`config.mk`:
```
export PLATFORM = asap7
export DESIGN_NAME = mem_req_arbiter
export DESIGN_NICKNAME = d
export VERILOG_FILES = /design/src/rtl/mem_req_arbiter.sv
export SDC_FILE = /design/constraint.sdc
export NUM_CORES = 1
export LEC_CHECK = 0
export BUFFER_PORTS_ARGS = -buffer_cell BUFx2_ASAP7_75t_R
export CAP_MARGIN = 20
export CORE_UTILIZATION = 50
export CORNER = BC
export DETAILED_ROUTE_END_ITERATION = 10
export PLACE_DENSITY_LB_ADDON = 0.25
export RECOVER_POWER = 50
export SLEW_MARGIN = 5
export SYNTH_ARGS = -nofsm -noshare
export SYNTH_HDL_FRONTEND = slang
export SYNTH_SLANG_ARGS = --single-unit
export TNS_END_PERCENT = 20
```
`constraint.sdc`:
```
# times in ps, capacitances in fF
create_clock -name clk -period 250 [get_ports clk]
set_input_delay 50 -clock clk [delete_from_list [all_inputs] [get_ports clk]]
set_output_delay 50 -clock clk [all_outputs]
set_load 1 [all_outputs]
```
`src/rtl/mem_req_arbiter.sv`:
```
// ---------------------------------------------------------------------------
// mem_req_arbiter
//
// Front-end scheduler for the byte-serial memory controller. Each requester
// (instruction fetch, load, committed store) has one pending slot. The
// arbiter hands one request at a time to the controller. It then routes the
// controller's completion back to the owner as a one-cycle done pulse, with
// read data on rdata.
//
// Priority when choosing a winner: store, then load, then fetch. A pending
// fetch that has lost STARVE_LIMIT arbitrations wins the next one. A
// misbranch flush drops fetch/load traffic. A fetch/load already handed to
// the controller runs to completion, but its result is discarded.
// Committed stores are never affected by flush.
//
// Handshake semantics: every *_req, *_done, mc_valid and mc_done is a
// single-cycle pulse. A request pulse is sampled on the edge where it is
// high and rdy=1, together with its payload. A requester must not pulse
// again before its done. mc_valid opens exactly one controller transaction.
// The mc_* payload stays stable until the controller answers with mc_done.
// No further mc_valid is issued until then.
//
// Ports
//   clk, rst        clock; synchronous active-high reset
//   rdy             global enable; low freezes all state and outputs
//   flush           misbranch: cancel fetch/load traffic
//   if_req/if_addr  fetch request (always a 4-byte read)
//   ld_req/...      load request: address, size in bytes, sign-extend flag
//   st_req/...      committed store: address, size in bytes, LSB-aligned data
//   if_done, ld_done, st_done   completion pulses to the owner
//   rdata           read result, valid with if_done/ld_done
//   mc_valid/mc_*   transaction start and payload to the controller
//   mc_done/mc_rdata controller completion and read data
// ---------------------------------------------------------------------------
module mem_req_arbiter #(
    parameter int ADDR_W       = 32,
    parameter int DATA_W       = 32,
    parameter int STARVE_LIMIT = 4
) (
    input  logic              clk,
    input  logic              rst,
    input  logic              rdy,
    input  logic              flush,
    input  logic              if_req,
    input  logic [ADDR_W-1:0] if_addr,
    output logic              if_done,
    input  logic              ld_req,
    input  logic [ADDR_W-1:0] ld_addr,
    input  logic [2:0]        ld_size,
    input  logic              ld_signed,
    output logic              ld_done,
    input  logic              st_req,
    input  logic [ADDR_W-1:0] st_addr,
    input  logic [2:0]        st_size,
    input  logic [DATA_W-1:0] st_data,
    output logic              st_done,
    output logic [DATA_W-1:0] rdata,
    output logic              mc_valid,
    output logic              mc_we,
    output logic [ADDR_W-1:0] mc_addr,
    output logic [2:0]        mc_size,
    output logic              mc_signed,
    output logic [DATA_W-1:0] mc_wdata,
    input  logic              mc_done,
    input  logic [DATA_W-1:0] mc_rdata
);

    localparam logic [1:0] S_IDLE  = 2'd0;
    localparam logic [1:0] S_GRANT = 2'd1;
    localparam logic [1:0] S_BUSY  = 2'd2;

    localparam logic [1:0] OWN_NONE = 2'd0;
    localparam logic [1:0] OWN_IF   = 2'd1;
    localparam logic [1:0] OWN_LD   = 2'd2;
    localparam logic [1:0] OWN_ST   = 2'd3;

    localparam int               CNT_W   = $clog2(STARVE_LIMIT + 1);
    localparam logic [CNT_W-1:0] LIMIT_C = CNT_W'(STARVE_LIMIT);

    logic [1:0]        state;
    logic [1:0]        owner;
    logic              drop;
    logic [CNT_W-1:0]  starve_cnt;

    logic              pend_if;
    logic [ADDR_W-1:0] if_addr_q;
    logic              pend_ld;
    logic [ADDR_W-1:0] ld_addr_q;
    logic [2:0]        ld_size_q;
    logic              ld_signed_q;
    logic              pend_st;
    logic [ADDR_W-1:0] st_addr_q;
    logic [2:0]        st_size_q;
    logic [DATA_W-1:0] st_data_q;

    logic              if_live;
    logic              ld_live;
    logic              starved;
    logic              spec_owner;
    logic              kill;
    logic [1:0]        sel;

    // A flush on the selection edge already cancels pending fetch/load, so
    // those slots must not take part in that edge's arbitration.
    assign if_live    = pend_if & ~flush;
    assign ld_live    = pend_ld & ~flush;
    assign starved    = if_live && (starve_cnt == LIMIT_C);
    assign spec_owner = (owner == OWN_IF) || (owner == OWN_LD);
    // Result is thrown away when the owner was flushed earlier or is being
    // flushed on the very edge that consumes mc_done.
    assign kill       = drop | (flush & spec_owner);

    always_comb begin
        sel = OWN_NONE;
        if (starved)      sel = OWN_IF;
        else if (pend_st) sel = OWN_ST;
        else if (ld_live) sel = OWN_LD;
        else if (if_live) sel = OWN_IF;
    end

    always_ff @(posedge clk) begin
        if (rst) begin
            state       <= S_IDLE;
            owner       <= OWN_NONE;
            drop        <= 1'b0;
            starve_cnt  <= '0;
            pend_if     <= 1'b0;
            if_addr_q   <= '0;
            pend_ld     <= 1'b0;
            ld_addr_q   <= '0;
            ld_size_q   <= '0;
            ld_signed_q <= 1'b0;
            pend_st     <= 1'b0;
            st_addr_q   <= '0;
            st_size_q   <= '0;
            st_data_q   <= '0;
            if_done     <= 1'b0;
            ld_done     <= 1'b0;
            st_done     <= 1'b0;
            rdata       <= '0;
            mc_valid    <= 1'b0;
            mc_we       <= 1'b0;
            mc_addr     <= '0;
            mc_size     <= '0;
            mc_signed   <= 1'b0;
            mc_wdata    <= '0;
        end else if (rdy) begin
            if_done  <= 1'b0;
            ld_done  <= 1'b0;
            st_done  <= 1'b0;
            mc_valid <= 1'b0;

            // Starvation bookkeeping: count grants lost by a waiting fetch.
            if (flush) begin
                starve_cnt <= '0;
            end else if (state == S_IDLE && sel != OWN_NONE) begin
                if (sel == OWN_IF)
                    starve_cnt <= '0;
                else if (pend_if && starve_cnt != LIMIT_C)
                    starve_cnt <= starve_cnt + CNT_W'(1);
            end

            case (state)
                S_IDLE: begin
                    drop <= 1'b0;
                    if (sel != OWN_NONE) begin
                        owner    <= sel;
                        state    <= S_GRANT;
                        mc_valid <= 1'b1;
                        case (sel)
                            OWN_IF: begin
                                pend_if   <= 1'b0;
                                mc_we     <= 1'b0;
                                mc_addr   <= if_addr_q;
                                mc_size   <= 3'd4;
                                mc_signed <= 1'b0;
                                mc_wdata  <= '0;
                            end
                            OWN_LD: begin
                                pend_ld   <= 1'b0;
                                mc_we     <= 1'b0;
                                mc_addr   <= ld_addr_q;
                                mc_size   <= ld_size_q;
                                mc_signed <= ld_signed_q;
                                mc_wdata  <= '0;
                            end
                            default: begin
                                pend_st   <= 1'b0;
                                mc_we     <= 1'b1;
                                mc_addr   <= st_addr_q;
                                mc_size   <= st_size_q;
                                mc_signed <= 1'b0;
                                mc_wdata  <= st_data_q;
                            end
                        endcase
                    end
                end
                S_GRANT: begin
                    state <= S_BUSY;
                    if (flush && spec_owner) drop <= 1'b1;
                end
                S_BUSY: begin
                    if (flush && spec_owner) drop <= 1'b1;
                    if (mc_done) begin
                        state <= S_IDLE;
                        owner <= OWN_NONE;
                        drop  <= 1'b0;
                        if (!kill) begin
                            case (owner)
                                OWN_IF: begin
                                    if_done <= 1'b1;
                                    rdata   <= mc_rdata;
                                end
                                OWN_LD: begin
                                    ld_done <= 1'b1;
                                    rdata   <= mc_rdata;
                                end
                                OWN_ST:  st_done <= 1'b1;
                                default: ;
                            endcase
                        end
                    end
                end
                default: state <= S_IDLE;
            endcase

            // Capture new requests after the grant logic so a capture is never
            // lost to a slot clear. Flush discards same-edge fetch/load pulses
            // and empties their slots; stores are always kept.
            if (flush) begin
                pend_if <= 1'b0;
                pend_ld <= 1'b0;
            end else begin
                if (if_req) begin
                    pend_if   <= 1'b1;
                    if_addr_q <= if_addr;
                end
                if (ld_req) begin
                    pend_ld     <= 1'b1;
                    ld_addr_q   <= ld_addr;
                    ld_size_q   <= ld_size;
                    ld_signed_q <= ld_signed;
                end
            end
            if (st_req) begin
                pend_st   <= 1'b1;
                st_addr_q <= st_addr;
                st_size_q <= st_size;
                st_data_q <= st_data;
            end
        end
    end

endmodule
```
==> metrics.cfg, run 1 <==
[timing]
finalHoldViolations=0
clock_skew_ps=4.94
rsz0062_at_grt=false
max_freq_mhz=4420
setup_ws_ps=23.9
min_period_over_period=0.904
setup_tns_ps=0
drv_slew=0
slew_headroom=0.482
min_period_ps=226
tightest_slew_ps=166
setup_viol=0

[critical_path]
cp.required_ps=308
worstPathArrival_ps=284
crit_fanout=35
rr_worst_depth=6
r2r_setup_slack_ps=24
cp_top_family=buffers and inverters
critPathLaunchType=register
slowest_stage=DFFHQNx1
r2r-end=mc_addr[19]
rr_startpoint=starve_cnt[0]
critPathBufInv=2
critical-path-max-stage-delay_ps=49
critPathCaptureType=register
path_class=register to register
path_cells=INVx1 > OR5x1 > BUFx2 > AO21x1 > AO22x1 > AOI21x1

[pwr]
p_int_uw=2560
clkPwrFrac=0.357
switching_share=0.243
switching_power_uw=823
peakVddDrop_mv=4.95
powerDensity_nw_per_um2=17100
p_leak_uw=0.124
pwr-share-comb=0.148
p_seq_frac=0.495

[route]
ant_nets=0
wl_m4_um=464
via_per_inst=7.23
wirelength_um=3800
drt_iter0_markers=293
drtPass1Iterations=4
wl_m3_um=1720
dr_total_vias=12492
wl_m2_um=1420
route.detailed.drc=0
detail_route.wl_per_cell_um=2.20

[placed_design]
post-place-ws_ps=16.0
routabilityCongestion=0.562
place_hpwl_um=2550
io_buffers=279

[floorplanning]
die_area_um2=395
die_w_um=19.9
design.core.area_um2=313
ios=280
die_y_um=19.9
num_rows=65
start_util=0.511

[clock_tree]
path_clk_slew_ps=12
cts_tree=done
cts_buffer_depth=3
cts_root_buf=BUFx4
htree_levels=1
cts_sinks=251
ctsResizeCount=0
clock_latency_ps=74
cts_made_buffers=29

[min_path]
hold_depth=4
min_to=pend_ld
hold_class=primary input to register
hp-start=ld_req

[global_route]
grt_pass1_vias=11993
grt_overflow_total=0
grt.total_usage=0.115
grt_pass1_wl_um=5960
grt_max_degree=46

[cells_and_area]
syn2layout_area_growth_pct=23.5
layout.nets=1751
diodes=0
drive_above_1_share=0.525

[synth]
synth_area_per_cell_um2=0.137
synth_cells=1166
syn_nets=1341
ys_seq_area_frac=0.458
synth-adder-area-share=0
ys_warn_count=1
synthFlopType=DFFHQNx1
synth-async-reset-ratio=0
ys_ff_latch=251
synth-compound-area-share=0.283
synth_comb_area_leader=compound AO/OA/AOI/OAI gates
yosys.area_share.xor_xnor=0.00100
synthSimpleGateAreaFrac=0.164
syn_area_um2=160
synth_cell_type_count=34

[status]
outcome=finished, final reports clean

[flow_run]
max_cap_viol_count=0

cell families after synthesis:
group / Yosys count
compound gates: 397
simple gates: 286
xor+xnor: 1
buf+inv: 231
flops: 251
per-stage QoR:
stage / power [uW] / cells / instance area [um2] / utilization / hold slack [ps]
CTS: 3400 / 1727 / 199 / 0.635 / 2.19
global placement: 2160 / 1507 / 179 / 0.573 / 37.8
detailed placement: 2160 / 1507 / 179 / 0.573 / 37.9
floorplan: 2050 / 1166 / 160 / - / 36.3
finish: 3390 / 1727 / 198 / 0.632 / 5.67
global route: 3470 / 1727 / 198 / 0.632 / 1.27
Yosys cell counts, types with 4 or more instances:
| cell | instances | area (um2) |
|---|---|---|
| BUFx3 | 19 | 1.66 |
| OR5x1 | 5 | 0.583 |
| DFFHQNx1 | 251 | 73.2 |
| AO21x1 | 70 | 6.12 |
| OAI22x1 | 33 | 4.81 |
| OA21x2 | 45 | 4.59 |
| BUFx2 | 79 | 5.76 |
| OR2x2 | 35 | 3.06 |
| OR4x1 | 34 | 3.47 |
| AOI21x1 | 36 | 4.20 |
| AND2x2 | 36 | 3.15 |
| OA211x2 | 169 | 19.7 |
| INVx1 | 117 | 5.12 |
| OAI21x1 | 4 | 0.467 |
| NAND2x1 | 143 | 12.5 |
| AND3x1 | 8 | 0.700 |
| OR3x1 | 6 | 0.525 |
| NOR2x1 | 11 | 0.962 |
| BUFx4f | 6 | 0.700 |
| BUFx12f | 4 | 1.05 |
| BUFx6f | 5 | 0.729 |
| AO22x1 | 32 | 4.20 |
routing by layer:
| layer | vias up | part of all wire | global-route usage |
|---|---|---|---|
| M1 | 4858 | - | - |
| M2 | 6582 | 0.37 | 0.265 |
| M3 | 855 | 0.45 | 0.222 |
| M4 | 197 | 0.12 | 0.0447 |
| M5 | 0 | 0.050 | 0.0312 |
| M6 | 0 | 0 | 0 |
| M7 | - | 0 | 0 |
power groups by stage:
stage | sequential (uW) | clock, uW | combinational (uW)
floorplan | 1710 | 0 | 341
global placement | 1720 | 0 | 442
detailed placement | 1720 | 0 | 443
CTS | 1680 | 1220 | 504
global route | 1680 | 1270 | 525
finish | 1680 | 1210 | 502
worst max-delay path by stage:
stage	start	endpoint	slack, ps	cells past startpoint
after floorplan	rdy	mc_wdata[6]	59	7
after global placement	flush	pend_st	18	7
after detailed placement	flush	mc_wdata[25]	16	7
after CTS	pend_if	mc_wdata[22]	33	6
after global routing	starve_cnt[0]	mc_addr[15]	17	6
final	starve_cnt[0]	mc_addr[19]	24	6
cell type report:
type                            count  area (um2)
Inverter                          118        5.21
Fill cell                        1541         115
Sequential cell                   251        73.2
Multi-Input combinational cell    684        71.5
Clock buffer                       52        7.06
Tap cell                          130        3.79
Timing Repair Buffer              492        36.8
worst reg2reg max path, stage delays in order, from the launching register on:
cell and delay (ps):
DFFHQNx1 49, INVx1 19, OR5x1 29, BUFx2 47
AO21x1 37, AO22x1 21, AOI21x1 10
timing repair:
item,4_1_cts,5_1_grt
setup buffers,0,0
hold buffers,168,0
hold endpoints to repair,168,0
cell usage in the layout (no fill, tap or decap), types with 4 or more instances in the layout:
master,n
OR3x1,6
OAI21x1,4
OR2x2,35
OR4x1,34
AOI21x1,36
INVx1,116
AO21x1,70
AND3x1,8
BUFx2,475
NAND2x1,143
BUFx8,26
OAI22x1,33
OR5x1,5
NOR2x1,11
AO22x1,32
BUFx3,19
BUFx6f,9
OA211x2,169
BUFx4f,12
AND2x2,36
DFFHQNx1,251
OA21x2,45
registers in the layout, summed over array words and instances (netlist names), 32 cells and up:
name and flops:
if_addr_q 32, ld_addr_q 32, mc_addr 32, mc_wdata 32, rdata 32, st_addr_q 32
st_data_q 32
Note: power is estimated with default switching activity, not from simulation.
==> run 2, diff against run 1 <==
--- a/config.mk
+++ b/config.mk
@@ -7,11 +7,13 @@
 export LEC_CHECK = 0
 export BUFFER_PORTS_ARGS = -buffer_cell BUFx2_ASAP7_75t_R
 export CAP_MARGIN = 20
+export CORE_ASPECT_RATIO = 1.4
 export CORE_UTILIZATION = 50
 export CORNER = BC
 export DETAILED_ROUTE_END_ITERATION = 10
-export PLACE_DENSITY_LB_ADDON = 0.25
+export PLACE_DENSITY = 0.82
 export RECOVER_POWER = 50
+export SKIP_LAST_GASP = 1
 export SLEW_MARGIN = 5
 export SYNTH_ARGS = -nofsm -noshare
 export SYNTH_HDL_FRONTEND = slang
==> metrics.cfg, run 2 (synthesis results as in run 1) <==
[placed_design]
routabilityCongestion=0.551
place_hpwl_um=2520
io_buffers=279

[global_route]
grt_overflow_total=0
use_m2=0.235
grt.total_usage=0.113
use_m4=0.0325
grt_util_m3=0.244
grt_max_degree=81
grt_pass1_wl_um=5970
grt-busiest-layer=M3
grt_pass1_vias=11958

[clock_tree]
post-cts-setup-buffers=0
clock_latency_ps=73
cts_tree=done
cts_sinks=251
cts_buffer_depth=3
cts_root_buf=BUFx4
path_clk_slew_ps=13
htree_levels=1
cts_made_buffers=27

[cells_and_area]
fill_cells=1431
utilization=0.622
drive_above_1_share=0.520
final_cell_mix=BUFx2 (466), DFFHQNx1 (251), OA211x2 (169)
final_common_cell=BUFx2
syn2layout_area_growth_pct=23.4
diodes=0
layout.nets=1740

[pwr]
powerDensity_nw_per_um2=17000
p_seq_frac=0.500
switching_power_uw=813
clkPwrFrac=0.349
p_leak_uw=0.123
switching_share=0.243
pwr-share-comb=0.151
p_int_uw=2540
peakVddDrop_mv=6.09
finalPower_uw=3350

[critical_path]
worstPathArrival_ps=296
cp_top_family=simple AND/OR/NAND/NOR gates
r2r_setup_slack_ps=20
path_cells=INVx1 > AND5x1 > NAND2x1 > BUFx6f > AO21x1 > AND2x2
slowest_stage=DFFHQNx1
cp.required_ps=316
critPathCaptureType=register
critical-path-max-stage-delay_ps=61
critPathLaunchType=register
critPathBufInv=2
path_class=register to register
crit_fanout=32

[route]
drtPass1Iterations=4
wirelength_um=3830
ant_nets=0
dr_total_vias=12363
drt_iter0_markers=302
route.detailed.drc=0
detail_route.wl_per_cell_um=2.20
via_per_inst=7.11

[floorplanning]
ios=280
start_util=0.504
die_w_um=17.1
die_y_um=23.2
design.core.area_um2=317
die_area_um2=396
num_rows=78

[timing]
max_freq_mhz=4340
setup_viol=0
min_period_ps=230
slew_headroom=0.345
setup_tns_ps=0
tightest_slew_ps=210
clock_skew_ps=4.65
min_period_over_period=0.922
rsz0062_at_grt=false
drv_slew=0
finalHoldViolations=0

[status]
outcome=finished, final reports clean

[min_path]
hold_class=primary input to register

[flow_run]
max_cap_viol_count=0

## run 2: layout make-up
| type | count | area [um2] | share of cell area |
|---|---|---|---|
| clock buffer | 45 | 6.53 | 0.0331 |
| clock inverter | 1 | 0.102 | 0.000517 |
| inverter | 118 | 5.21 | 0.0264 |
| multi-input combinational | 684 | 71.4 | 0.362 |
| sequential | 251 | 73.2 | 0.371 |
| tap | 156 | 4.55 | 0.0231 |
| timing repair buffer | 483 | 36.3 | 0.184 |
## run 2: per-layer routing
metal  wire length [um]  up-vias
M1                    -     4832
M2                 1310     6491
M3                 1910      829
M4                  391      211
M5                  206        0
M6                    0        0
M7                    0        -
## run 2: power groups by stage
stage | sequential, uW | clock, uW | combinational, uW
6_report | 1680 | 1170 | 506
5_1_grt | 1680 | 1230 | 528
4_1_cts | 1680 | 1180 | 504
3_5_place_dp | 1720 | 0 | 443
3_3_place_gp | 1720 | 0 | 439
2_1_floorplan | 1710 | 0 | 341
## run 2: tightest hold or removal path: cells and delay by family
family	cells	cell delay, ps
AOI/OAI and AO/OA	1	21
buffers and inverters	2	22
## run 2: final timing paths
path,from,endpoint,depth (start not counted)
worst max-delay path,state[1],rdata[14],6
worst min-delay path,if_addr[10],if_addr_q[10],3
worst max register to register,state[1],rdata[14],6
worst min register to register,starve_cnt[2],starve_cnt[2],1
## run 2: through the flow
| stage | cells | setup WS [ps] | instance area [um2] | hold WS, ps |
|---|---|---|---|---|
| 2_1_floorplan | 1166 | 59.1 | 160 | 36.3 |
| 3_3_place_gp | 1524 | 29.0 | 180 | 37.6 |
| 3_5_place_dp | 1524 | 23.7 | 180 | 38.1 |
| 4_1_cts | 1738 | 35.1 | 198 | 4.42 |
| 5_1_grt | 1738 | 14.5 | 197 | 0.709 |
| 6_report | 1738 | 19.6 | 197 | 7.36 |
## run 2: repair_timing
item	CTS	global route
endpoints found under the hold margin	168	0
hold buffers	168	0
resized for setup	0	0
